--- src/rtl/viterbi_channel_sim.sv ---
// Channel error injector between a convolutional encoder and a Viterbi decoder.
// Flips masked symbol bits on a periodic, pseudo-random or burst schedule and keeps windowed error statistics.
module viterbi_channel_sim #(
    parameter int unsigned W     = 2,
    parameter int unsigned N     = 3,
    parameter int unsigned BURST = 2,
    parameter int unsigned WIN   = 256
) (
    input  logic                       clk,
    input  logic                       rst,
    input  logic                       clr_i,
    input  logic [1:0]                 mode_i,
    input  logic [W-1:0]               mask_i,
    input  logic                       valid_i,
    input  logic [W-1:0]               sym_i,
    output logic                       valid_o,
    output logic [W-1:0]               sym_o,
    output logic                       err_o,
    output logic [$clog2(WIN+1)-1:0]   sym_ct_o,
    output logic [15:0]                bad_bit_ct_o,
    output logic                       window_done_o
);

    localparam int unsigned P  = 1 << N;
    localparam int unsigned CW = $clog2(WIN + 1);
    localparam int unsigned PW = $clog2(W + 1);
    localparam int unsigned BW = 16;
    localparam int unsigned SW = BW + 1;
    localparam int unsigned LW = 16;

    localparam logic [N-1:0]  SC_LAST    = N'(P - 1);
    localparam logic [N-1:0]  SC_BURST   = N'(P - BURST);
    localparam logic [CW-1:0] SYM_CT_END = CW'(WIN);
    localparam logic [LW-1:0] LFSR_SEED  = 16'hACE1;

    localparam logic [1:0] MODE_PERIODIC = 2'b01;
    localparam logic [1:0] MODE_RANDOM   = 2'b10;
    localparam logic [1:0] MODE_BURST    = 2'b11;

    logic          valid_q, valid_d;
    logic [W-1:0]  sym_q, sym_d;
    logic          err_q, err_d;
    logic [N-1:0]  sc_q, sc_d;
    logic [LW-1:0] lfsr_q, lfsr_d;
    logic [CW-1:0] sym_ct_q, sym_ct_d;
    logic [BW-1:0] bad_q, bad_d;
    logic          done_q, done_d;

    logic          inj;
    logic [W-1:0]  flip;
    logic [PW-1:0] flip_ct;
    logic [SW-1:0] bad_sum;
    logic [BW-1:0] bad_sat;
    logic          lfsr_fb;
    logic [CW-1:0] sym_ct_inc;

    // Injection decision uses the symbol position before this symbol advances it
    always_comb begin
        inj = 1'b0;
        case (mode_i)
            MODE_PERIODIC: inj = (sc_q == SC_LAST);
            MODE_RANDOM:   inj = (lfsr_q[N-1:0] == '0);
            MODE_BURST:    inj = (sc_q >= SC_BURST);
            default:       inj = 1'b0;
        endcase
        if (clr_i) begin
            inj = 1'b0;
        end
    end

    // Corrupted-bit count for this symbol, folded into a saturating total
    always_comb begin
        flip    = mask_i & {W{inj}};
        flip_ct = '0;
        for (int i = 0; i < W; i++) begin
            flip_ct = flip_ct + PW'(flip[i]);
        end
        bad_sum = SW'(bad_q) + SW'(flip_ct);
        bad_sat = bad_sum[BW] ? {BW{1'b1}} : bad_sum[BW-1:0];
    end

    assign lfsr_fb    = lfsr_q[0] ^ lfsr_q[2] ^ lfsr_q[3] ^ lfsr_q[5];
    assign sym_ct_inc = sym_ct_q + CW'(1);

    always_comb begin
        valid_d  = valid_i;
        sym_d    = sym_q;
        err_d    = err_q;
        sc_d     = sc_q;
        lfsr_d   = lfsr_q;
        sym_ct_d = sym_ct_q;
        bad_d    = bad_q;
        done_d   = done_q;

        if (valid_i) begin
            sym_d  = sym_i ^ flip;
            err_d  = inj;
            sc_d   = sc_q + N'(1);
            lfsr_d = {lfsr_fb, lfsr_q[LW-1:1]};
        end

        // Clear wins over counting; the LFSR keeps running
        if (clr_i) begin
            sc_d     = '0;
            sym_ct_d = '0;
            bad_d    = '0;
            done_d   = 1'b0;
        end else if (valid_i && !done_q) begin
            sym_ct_d = sym_ct_inc;
            bad_d    = bad_sat;
            done_d   = (sym_ct_inc == SYM_CT_END);
        end
    end

    always_ff @(posedge clk or negedge rst) begin
        if (!rst) begin
            valid_q  <= 1'b0;
            sym_q    <= '0;
            err_q    <= 1'b0;
            sc_q     <= '0;
            lfsr_q   <= LFSR_SEED;
            sym_ct_q <= '0;
            bad_q    <= '0;
            done_q   <= 1'b0;
        end else begin
            valid_q  <= valid_d;
            sym_q    <= sym_d;
            err_q    <= err_d;
            sc_q     <= sc_d;
            lfsr_q   <= lfsr_d;
            sym_ct_q <= sym_ct_d;
            bad_q    <= bad_d;
            done_q   <= done_d;
        end
    end

    assign valid_o       = valid_q;
    assign sym_o         = sym_q;
    assign err_o         = err_q;
    assign sym_ct_o      = sym_ct_q;
    assign bad_bit_ct_o  = bad_q;
    assign window_done_o = done_q;

endmodule

--- config.mk ---
export PLATFORM = asap7
export DESIGN_NAME = viterbi_channel_sim
export DESIGN_NICKNAME = d
export VERILOG_FILES = /design/src/rtl/viterbi_channel_sim.sv
export SDC_FILE = /design/constraint.sdc
export NUM_CORES = 1
export LEC_CHECK = 0
export BUFFER_PORTS_ARGS = -buffer_cell BUFx2_ASAP7_75t_R
export CAP_MARGIN = 20
export CORE_MARGIN = 0.5
export CORE_UTILIZATION = 40
export CORNER = BC
export CTS_BUF_LIST = BUFx2_ASAP7_75t_R BUFx4_ASAP7_75t_R BUFx8_ASAP7_75t_R
export CTS_CLUSTER_SIZE = 28
export DETAILED_ROUTE_END_ITERATION = 6
export PLACE_DENSITY = 0.73
export SYNTH_ARGS = -nofsm -noshare
export SYNTH_HDL_FRONTEND = slang
export SYNTH_SLANG_ARGS = --single-unit
--- constraint.sdc ---
# times in ps, capacitances in fF
create_clock -name clk -period 350 [get_ports clk]
set_input_delay 35 -clock clk [delete_from_list [all_inputs] [get_ports clk]]
set_output_delay 35 -clock clk [all_outputs]
set_load 2 [all_outputs]
; ---- Yosys cells after proc, flatten, opt, wreduce, memory -nomap -nowiden
; Cells that the tools add are included.
[totals]
regBits = 49
inputBits = 10
output_inout_bits = 30
wordCells = 39
[classes]
n_addsub = 4
magnitude_cmp = 1
n_eq_ne = 5
muxes = 11
bitwise = 5
reduce_logical = 5
[op_table]
columns = op, count
row1 = 16-bit two-way mux, 3
row2 = 9-bit two-way mux, 2
row3 = 16-bit by 2-bit adder with 17-bit output, 1
row4 = 9-bit by 1-bit adder with 9-bit output (second input constant), 1
row5 = 9-bit == test (second input constant), 1
row6 = 3-bit two-way mux, 2
row7 = 2-bit == test (second input constant), 2
row8 = 2-bit nonzero test, 2
row9 = 3-bit by 1-bit adder with 3-bit output (second input constant), 1
row10 = 3-bit == test (second input constant), 1
row11 = 3-bit greater-or-equal comparator (second input constant), 1
row12 = 3-bit zero test, 1
row13 = 1-bit two-way mux, 3
row14 = 1-bit one-hot mux with 3 select lines, 1
row15 = 1-bit XOR, 3
row16 = 1-bit by 1-bit adder with 2-bit output, 1
row17 = 2-bit AND, 1
row18 = 2-bit by 1-bit == test with 1-bit output (second input constant), 1
row19 = 2-bit XOR, 1
row20 = 1-bit logical AND, 1
row21 = 1-bit zero test, 1

; ---- Logic depth before layout (Yosys ltp)
; Gate-level depths: netlist of run 1.
[logic_depth]
ltp_word = 9
ltp_mapped = 10
mapped_depth_nobuf = 9

; ---- Least setup slack after synthesis of run 1
; OpenSTA, ideal clock, no wires.
[synth_path]
path_kind = register -> register
startpoint = register sc_q[0]
endpoint = register bad_q[10] (netlist: bad_bit_ct_o[10])
setup_ps = 14.8
arrival_time_ps = 284.6
required_time_ps = 335.2
setup_slack_ps = 50.6
stages_incl_launch_ff = 11
n_path_buf = 1
synth_period_minus_slack_ps = 299.4
path_cell_list = DFFASRHQNx1 -> INVx1 -> AO21x1 -> AND3x1 -> AND2x2 -> FAx1 -> OR5x1 -> BUFx3 -> OR4x1 -> NAND2x1 -> OA211x2
[synth_between]
elab_chain_cells = 9
word_cells_on_any_way = 10
classes_between = add/sub (2) / order compare (1) / eq/ne (1) / mux (5) / bitwise (1)
[synth_lines]
columns = element, line
row1 = from (decl), 43  ; logic [N-1:0] sc_q, sc_d;
row2 = from (signal assigned), 120  ; sc_q <= '0;
row3 = from (signal assigned), 129  ; sc_q <= sc_d;
row4 = 3-bit greater-or-equal comparator or 3-bit == test (tied branches), "63, 61"
row5 = 1-bit one-hot mux with 3 select lines (*), 60  ; case (mode_i)
row6 = 1-bit two-way mux (*), 66  ; if (clr_i) begin
row7 = 2-bit AND (*), 73  ; flip = mask_i & {W{inj}};
row8 = 1-bit by 1-bit adder with 2-bit output (*), 76  ; flip_ct = flip_ct + PW'(flip[i]);
row9 = 16-bit by 2-bit adder with 17-bit output (*), 78  ; bad_sum = SW'(bad_q) + SW'(flip_ct);
row10 = 16-bit two-way mux (*), 79  ; bad_sat = bad_sum[BW] ? {BW{1'b1}} : bad_sum[BW-1:0];
row11 = 16-bit two-way mux (*), 108  ; end else if (valid_i && !done_q) begin
row12 = 16-bit two-way mux (*), 103  ; if (clr_i) begin
row13 = to (signal assigned), 123  ; bad_q <= '0;
row14 = to (signal assigned), 132  ; bad_q <= bad_d;
row15 = to (decl), 46  ; logic [BW-1:0] bad_q, bad_d;
; Mark *: on every way between the ends. The rest lies on a longest branch, timed or not. The select of a mux whose other input is x is not followed.
; A chain may end at the register's enable or synchronous reset.

; ---- Worst setup path after layout of run 1
[layout_path]
startpoint = register sc_q[0]
endpoint = register bad_q[15] (netlist: bad_bit_ct_o[15])
; Same word-level chain as after synthesis.

==> out/results.txt, run 1 <==
Max incr delay on CP = 54 ps
H-tree Lvls = 2
Most frequent cell on the critical path = OR5x1
Power per Cell Area = 8430 nW/um2
Total global-route track usage = 0.0734
TritonCTS clock tree = built
Worst-case reg-to-reg path depth = 9
Synth top cells by count = DFFASRHQNx1, INVx1, NAND2x1, OA21x2, OAI21x1
M4 WL post-DR = 66 um
Crit. End Element = flip-flop
WHS = 7.17 ps
# nets final = 353
Total grt overflow = 0
Async SR Flop Fraction = 1.00
Critical Path Fanout Max = 5
WL/cell = 1.52 um
Layout Utilization = 0.493
Netlist cell types = 29
Most Crowded Layer GR = M2
Hold Buf Count CTS = 0
R2R Path Start = sc_q[0]
Total CTS buffers = 5
FILL cells = 474
Root Buffer = BUFx2
Count leader, synth = DFFASRHQNx1
Hold/Removal Path Class = in -> reg
Post-detail-place hpwl = 454 um
DR vias/cell = 6.06
WL M2 = 242 um
Hold Startpoint = valid_i
Final Cycle Share = 0.930
Crit path required time = 379 ps
First-pass GRT wire length = 1070 um
Worst setup skew after layout = 6.25 ps
Syn_area_per_cell = 0.148 um2
Critical path class = reg -> reg
YS warnings = 1
Num rows = 35
Status = completed
M3 WL = 297 um
Routing usage on M3 = 0.138
Share of cells above drive strength 1 = 0.315
Vias in the first global route = 2355
Max_cap viols = 0
Final setup viols = 0
Final TNS setup = 0 ps
R2R setup slack = 25 ps
Setup crit start kind = flip-flop
Antenna diodes = 0
Finished Layout Cells = 413
Die ar. = 114 um2
Hold Path Depth = 1
Seq/Total Area, Yosys = 0.495
Hold endpoint = valid_o
Total number of vias = 2502
Core area = 90.8 um2
Starting Density = 0.413
Leakage = 0.0209 uW
Pin count of the biggest net entering global routing = 50
Register bit total from synthesis = 49
Cell family with most CP delay = simple AND/OR/NAND/NOR gates
Post-CTS resize count = 0
DRT iter0 DRCs = 108
Slew Viols, Final = 0
Placed cells = 405
Worst ir drop on vdd = 2530 uV
Final Hold Viols = 0
Height of the die = 10.7 um
DR pass1 iterations = 4
Primary FF master, synth = DFFASRHQNx1
Worst slew pin tran = 169 ps
Fmax achieved = 3070 MHz
Yosys top cell by area = DFFASRHQNx1
CP Buf/Inv Count = 1
Routed Antenna Nets = 0
Final wirelength = 627 um
M2 Use GR = 0.178
Crit path max-delay cell type = DFFASRHQNx1
Clk Latency, worst-skew pair = 44 ps
M4 track demand over resource = 0.0202
Die X = 10.7 um
DR DRC count = 0
Area Overhead vs Synth = 19.2%
Sinks on the clock net = 49
Min Tclk post-route = 325 ps
I/O pins = 40
Mapped cell area = 37.6 um2
Clk buf depth = 2
CP arrival = 355 ps
Worst-path cell chain = INVx1, AO21x1, AND3x1, AND2x2, FAx1, OR5x1, OR5x1, OR5x1, OAI22x1
Top cells by area, synth = DFFASRHQNx1, NAND2x1, INVx1
Synth Instances = 254
Total setup buffers inserted after CTS = 0
Yosys top cell area share = 0.495
Placer Congestion = 0.555
# port buffers = 39
RSZ-0062 raised after global routing = no
Slew margin rel. = 0.472
CTS clock-pin slew for the worst setup and hold paths = 37 ps
FF-to-FF End = bad_bit_ct_o[15]
stage by stage:
stage          cell area, um2  setup slack, ps  power, uW
6_report                 44.8             24.6        377
5_1_grt                  44.8             17.8        391
4_1_cts                  44.8             27.2        380
2_1_floorplan            39.7             50.6        267
3_3_place_gp             44.1             40.7        282
3_5_place_dp             44.1             34.7        283
layout by cell type (no fill, tap or decap), types with 3 or more instances in the layout:
master,instances
AND2x2,10
AND3x1,10
AO21x1,7
AOI21x1,3
BUFx2,44
BUFx3,4
DFFASRHQNx1,49
INVx1,45
INVx4,3
NAND2x1,26
NOR2x1,4
OA211x2,11
OA21x2,16
OA31x2,4
OAI21x1,13
OR2x2,6
OR3x1,10
OR4x1,5
OR5x1,6
TIEHIx1,49
XNOR2x2,6
flip-flops by register name, summed over array words and instances (netlist names):
name and cells:
sym_ct_o 9, lfsr_q 16, window_done_o 1, sym_o 2, sc_q 3, bad_bit_ct_o 16
valid_o 1, err_o 1
worst max path at each step:
stage,startpoint,end,slack (ps),cells after the start
final,sc_q[0],bad_bit_ct_o[15],25,9
after global routing,sc_q[0],bad_bit_ct_o[15],18,9
after CTS,sc_q[0],bad_bit_ct_o[15],27,9
after detailed placement,sc_q[0],bad_bit_ct_o[15],35,9
after global placement,sc_q[0],bad_bit_ct_o[15],41,9
after floorplan,sc_q[0],bad_bit_ct_o[10],51,10
worst reg2reg max path, delay by kind of cell (launching register included):
kind / cells / stage delay [ps]
AND/OR/NAND/NOR: 5 / 181
AO/OA/AOI/OAI: 2 / 32
adder cells (fa/ha/maj): 1 / 25
buffers and inverters: 1 / 18
flip-flops: 1 / 54
routing by layer:
metal / part of all wire / up-vias
M1: - / 968
M2: 0.39 / 1350
M6: 0 / 0
M4: 0.11 / 24
M5: 0.032 / 0
M3: 0.47 / 160
M7: 0 / -
logic make-up after synthesis:
kind of cell / Yosys count / synth area share
AO/OA/AOI/OAI: 59 / 0.193
other: 1 / 0.00116
adder cells (fa/ha/maj): 1 / 0.00543
XOR/XNOR: 8 / 0.0342
AND/OR/NAND/NOR: 81 / 0.200
flip-flops: 49 / 0.495
buffers and inverters: 55 / 0.0726
final cells by class:
cell class / count / area (um2) / share of cell area
Clock inverter: 3 / 0.262 / 0.00586
Timing Repair Buffer: 43 / 3.19 / 0.0713
Inverter: 45 / 1.97 / 0.0440
Sequential cell: 49 / 18.6 / 0.415
Tie cell: 49 / 2.14 / 0.0479
Multi-Input combinational cell: 149 / 16.2 / 0.362
Clock buffer: 5 / 0.365 / 0.00814
Tap cell: 70 / 2.04 / 0.0456
where the power goes:
| group | internal [uW] | switching (uW) | leakage [uW] |
|---|---|---|---|
| Sequential | 177 | 15.6 | 0.00541 |
| Clock | 25.8 | 73.3 | 0.000413 |
| Combinational | 42.7 | 43.0 | 0.0151 |
No activity file was read; power rests on OpenSTA's default activity.
==> run 2: changes to the inputs <==
PLACE_DENSITY = 0.66   (was 0.73)
==> run 2 against run 1 <==
Effect of this change:
- worst setup slack improved by 5.4 ps
- critical path depth did not move
- register-to-register slack improved by 5 ps
- die area did not move
- final cell count did not move
- worst hold slack improved by 1.6 ps
- first-iteration DRC count fell by 54%
- via count barely moved
- critical endpoint unchanged
==> out/results.txt, run 2 (same netlist as run 1, synthesis figures left out) <==
Worst ir drop on vdd = 2140 uV (-15%)
Final Cycle Share = 0.914 (-0.0153)
Vias in the first global route = 2355 (unchanged)
Critical Path Fanout Max = 5 (unchanged)
Num rows = 35 (unchanged)
Placer Congestion = 0.533 (-3.9%)
Clk buf depth = 2 (unchanged)
Hold Buf Count CTS = 0 (unchanged)
Sinks on the clock net = 49 (unchanged)
Root Buffer = BUFx2
# port buffers = 39 (unchanged)
Share of cells above drive strength 1 = 0.315 (unchanged)
Status = completed
Hold/Removal Path Class = in -> reg
Min Tclk post-route = 320 ps (-5.37 ps)
Hold Startpoint = valid_i
Die ar. = 114 um2 (unchanged)
DRT iter0 DRCs = 50 (-54%)
Starting Density = 0.413 (unchanged)
Core area = 90.8 um2 (unchanged)
R2R setup slack = 30 ps (+5 ps)
Height of the die = 10.7 um (unchanged)
Leakage = 0.0209 uW (-0.31%)
Final wirelength = 632 um (+0.80%)
Area Overhead vs Synth = 19.0%
RSZ-0062 raised after global routing = no
Post-CTS resize count = 0 (unchanged)
Total global-route track usage = 0.0742 (+0.000780)
Most frequent cells in the layout = DFFASRHQNx1, TIEHIx1, INVx1
Final TNS setup = 0 ps (unchanged)
Routed Antenna Nets = 0 (unchanged)
First-pass GRT wire length = 1080 um (+0.84%)
Clk Latency, worst-skew pair = 43 ps (-2 ps)
CTS clock-pin slew for the worst setup and hold paths = 34 ps (-3 ps)
Max_cap viols = 0 (unchanged)
DR DRC count = 0 (unchanged)
Slew Viols, Final = 0 (unchanged)
Pin count of the biggest net entering global routing = 50 (unchanged)
Crit path required time = 378 ps (about the same)
Final setup viols = 0 (unchanged)
Antenna diodes = 0 (unchanged)
Hold Path Depth = 1 (unchanged)
Crit. End Element = flip-flop
Critical path class = reg -> reg
H-tree Lvls = 2 (unchanged)
Total number of vias = 2503 (+0.040%)
FF-to-FF End = bad_bit_ct_o[15]
Worst-case reg-to-reg path depth = 9 (unchanged)
# nets final = 353 (unchanged)
Power per Cell Area = 8340 nW/um2 (-1.1%)
Worst setup skew after layout = 4.57 ps (-1.68 ps)
Worst slew pin tran = 167 ps (-1.92 ps)
CP arrival = 348 ps (-7 ps)
Hold endpoint = valid_o
FILL cells = 504 (+6.3%)
Setup crit start kind = flip-flop
Fmax achieved = 3120 MHz (+1.7%)
WHS = 8.73 ps (+1.57 ps)
DR vias/cell = 6.06 (about the same)
DR pass1 iterations = 4 (unchanged)
Die X = 10.7 um (unchanged)
I/O pins = 40 (unchanged)
Total setup buffers inserted after CTS = 0 (unchanged)
TritonCTS clock tree = built
R2R Path Start = sc_q[0]
Post-detail-place hpwl = 451 um (-0.66%)
Total CTS buffers = 5 (unchanged)
Final Hold Viols = 0 (unchanged)
Total grt overflow = 0 (unchanged)
Slew margin rel. = 0.478 (+0.00599)
WL/cell = 1.53 um (+0.80%)
-- run 2: changes by cell type in the layout (fill, tap and decap cells not counted) --
cell / before / now
INVx2: 0 / 1
INVx3: 0 / 2
INVx4: 3 / 0
-- run 2: worst max-delay path by stage --
| stage | from | end | slack, ps | cells past startpoint |
|---|---|---|---|---|
| floorplan | sc_q[0] | bad_bit_ct_o[10] | 51 | 10 |
| global placement | sc_q[0] | bad_bit_ct_o[15] | 40 | 9 |
| detailed placement | sc_q[0] | bad_bit_ct_o[15] | 37 | 9 |
| CTS | sc_q[0] | bad_bit_ct_o[15] | 29 | 9 |
| global route | sc_q[0] | bad_bit_ct_o[15] | 20 | 9 |
| finish | sc_q[0] | bad_bit_ct_o[15] | 30 | 9 |
-- run 2: routing by layer --
layer / wire length, um / track usage / vias to the layer above
M1: - / - / 968
M2: 268 / 0.182 / 1403
M3: 296 / 0.142 / 111
M4: 47 / 0.0191 / 21
M5: 19 / 0.0217 / 0
M6: 0 / 0 / 0
M7: 0 / 0 / -
-- run 2: layout make-up --
type | count | area, um2 | share of cell area
clock buffer | 5 | 0.365 | 0.00815
clock inverter | 3 | 0.204 | 0.00457
inverter | 45 | 1.97 | 0.0440
multi-input combinational | 149 | 16.2 | 0.363
sequential | 49 | 18.6 | 0.416
tap | 70 | 2.04 | 0.0457
tie | 49 | 2.14 | 0.0479
timing repair buffer | 43 | 3.19 | 0.0714
-- run 2: metrics by stage --
step / cells / power, uW / worst slack, ps / util / area, um2
finish: 413 / 373 / 29.9 / 0.492 / 44.7
global route: 413 / 386 / 20.4 / 0.492 / 44.7
CTS: 413 / 376 / 29.4 / 0.492 / 44.7
detailed placement: 405 / 283 / 36.6 / 0.486 / 44.1
global placement: 405 / 283 / 40.4 / 0.486 / 44.1
floorplan: 302 / 267 / 50.6 / - / 39.7
-- run 2: report_power, final --
group	switching [uW]	internal [uW]	total (uW)
sequential	15.5	177	193
combinational	42.8	42.7	85.5
clock	70.5	24.0	94.5
-- run 2: worst max-delay path, stage by stage (launching register included) --
cell and delay, ps:
DFFASRHQNx1 52, INVx1 18, AO21x1 19, AND3x1 23
AND2x2 19, FAx1 25, OR5x1 46, OR5x1 48
OR5x1 42, OAI22x1 12
==> run 3: changes to the inputs <==
REMOVE_ABC_BUFFERS = 1   (was not set)
==> run 3 against run 2 <==
Effect of this change:
- clock skew down 0.52 ps
- worst hold slack better by 0.63 ps
- first-iteration DRC count up 38%
- highest routed layer unchanged
- critical path depth unchanged
- non-clock buffer count unchanged
- sequential share of layout area about the same
==> out/results.txt, run 3 (same netlist as run 1, synthesis figures left out) <==
Status = completed
Slew margin rel. = 0.469 (-0.00920)
First-pass GRT wire length = 1090 um (+0.84%)
DR pass1 iterations = 2 (-2)
H-tree Lvls = 2 (unchanged)
Crit path to = bad_bit_ct_o[15]
DR DRC count = 0 (unchanged)
Slew Viols, Final = 0 (unchanged)
Num rows = 35 (unchanged)
Crit. End Element = flip-flop
Critical path class = reg -> reg
Fmax achieved = 3180 MHz (+1.8%)
# nets final = 353 (unchanged)
CP Launch Point = sc_q[0]
Height of the die = 10.7 um (unchanged)
Final wirelength = 637 um (+0.79%)
M2 Use GR = 0.170 (-0.0123)
CTS clock-pin slew for the worst setup and hold paths = 31 ps (-4 ps)
Total global-route track usage = 0.0732 (-0.00102)
Worst-path cell chain = INVx1, AO21x1, AND3x1, AND2x2, FAx1, OR5x1, OR5x1, OR5x1, OAI22x1
DR vias/cell = 6.18 (+1.9%)
Final setup viols = 0 (unchanged)
Total grt overflow = 0 (unchanged)
Post-detail-place hpwl = 456 um (+1.1%)
Max incr delay on CP = 52 ps (about the same)
Share of cells above drive strength 1 = 0.315 (unchanged)
Die ar. = 114 um2 (unchanged)
R2R setup slack = 36 ps (+6 ps)
Most Crowded Layer GR = M2
Leakage = 0.0209 uW (+0.10%)
WL/cell = 1.54 um (+0.79%)
Post-CTS resize count = 0 (unchanged)
Final Worst Setup Slack = 35.6 ps (+5.70 ps)
Instance count on the critical path = 9 (unchanged)
DRT iter0 DRCs = 69 (+38%)
Total number of vias = 2551 (+1.9%)
Most frequent cell on the critical path = OR5x1
Final TNS setup = 0 ps (unchanged)
FF-to-FF End = bad_bit_ct_o[15]
CP Buf/Inv Count = 1 (unchanged)
Register area = 18.6 um2 (unchanged)
Root Buffer = BUFx2
Critical Path Fanout Max = 5 (unchanged)
Clk Latency, worst-skew pair = 41 ps (about the same)
CP arrival = 341 ps (-7 ps)
R2R Path Start = sc_q[0]
Hold Buf Count CTS = 0 (unchanged)
Sinks on the clock net = 49 (unchanged)
Dpl cell area = 44.1 um2 (unchanged)
Antenna diodes = 0 (unchanged)
Hold/Removal Path Class = in -> reg
Die X = 10.7 um (unchanged)
# port buffers = 39 (unchanged)
Worst ir drop on vdd = 3820 uV (+79%)
RSZ-0062 raised after global routing = no
Core area = 90.8 um2 (unchanged)
WL M2 = 248 um (-7.5%)
Cell family with most CP delay = simple AND/OR/NAND/NOR gates
FILL cells = 497 (-1.4%)
M4 track demand over resource = 0.0188 (-0.000361)
Routed Antenna Nets = 0 (unchanged)
Min Tclk post-route = 314 ps (-5.70 ps)
Placer Congestion = 0.528 (-0.99%)
Starting Density = 0.413 (unchanged)
Worst slew pin tran = 170 ps (+2.94 ps)
Final Cycle Share = 0.898 (-0.0163)
Crit path max-delay cell type = DFFASRHQNx1
Final Hold Viols = 0 (unchanged)
Setup crit start kind = flip-flop
TritonCTS clock tree = built
Pre-CTS setup slack = 41.5 ps (+4.89 ps)
Worst setup skew after layout = 4.05 ps (-0.517 ps)
Routing usage on M3 = 0.147 (+0.00497)
M4 WL post-DR = 44 um (-6.4%)
Most frequent cells in the layout = DFFASRHQNx1, TIEHIx1, BUFx2
M3 WL = 322 um (+8.8%)
I/O pins = 40 (unchanged)
Final Cell Area = 44.7 um2 (about the same)
Pin count of the biggest net entering global routing = 50 (unchanged)
Total CTS buffers = 5 (unchanged)
Clk buf depth = 2 (unchanged)
Max_cap viols = 0 (unchanged)
Total setup buffers inserted after CTS = 0 (unchanged)
Worst-case reg-to-reg path depth = 9 (unchanged)
Crit path required time = 377 ps (about the same)
Power per Cell Area = 8330 nW/um2 (-0.13%)
Vias in the first global route = 2403 (+2.0%)
Multi-input gate area = 16.2 um2 (unchanged)
Area Overhead vs Synth = 19.1% (about the same)
run 3: cell count changes in the layout (fill, tap and decap cells not counted):
cell / previous run / this run
INVx4: 0 / 1
INVx3: 2 / 0
BUFx2: 44 / 46
INVx2: 1 / 0
run 3: routing by layer:
layer  vias to the layer above  share of wire
M1                         968              -
M2                        1450           0.39
M3                         108           0.51
M4                          25          0.069
M5                           0          0.035
M6                           0              0
M7                           -              0
run 3: power breakdown:
group          switching (uW)  internal [uW]
registers                15.6            177
clock network            65.9           28.7
logic                    42.5           42.7
run 3: worst reg2reg max path: stages (launching register included):
cell and delay, ps:
DFFASRHQNx1 52, INVx1 18, AO21x1 19, AND3x1 23
AND2x2 20, FAx1 26, OR5x1 42, OR5x1 47
OR5x1 42, OAI22x1 13
run 3: worst min-delay path by stage:
stage / from / to / slack, ps / cells past startpoint
2_1_floorplan: rst / lfsr_q[0] / 9 / 0
4_1_cts: valid_i / valid_o / 9 / 1
3_3_place_gp: lfsr_q[14] / lfsr_q[14] / 41 / 1
5_1_grt: valid_i / valid_o / 7 / 1
3_5_place_dp: lfsr_q[14] / lfsr_q[14] / 41 / 1
6_report: valid_i / valid_o / 9 / 1
run 3: cell type report:
| cell class | count | area share |
|---|---|---|
| Sequential cell | 49 | 0.415 |
| Multi-Input combinational cell | 149 | 0.362 |
| Timing Repair Buffer | 43 | 0.0714 |
| Tie cell | 49 | 0.0479 |
| Tap cell | 70 | 0.0456 |
| Inverter | 45 | 0.0440 |
| Clock buffer | 7 | 0.0114 |
| Clock inverter | 1 | 0.00196 |
run 3: stage by stage:
| step | util | total power (uW) | std cells | hold WS (ps) |
|---|---|---|---|---|
| 2_1_floorplan | - | 263 | 292 | 9.21 |
| 6_report | 0.492 | 372 | 413 | 9.36 |
| 5_1_grt | 0.492 | 386 | 413 | 7.22 |
| 4_1_cts | 0.492 | 376 | 413 | 9.09 |
| 3_3_place_gp | 0.486 | 282 | 405 | 41.0 |
| 3_5_place_dp | 0.486 | 283 | 405 | 41.3 |
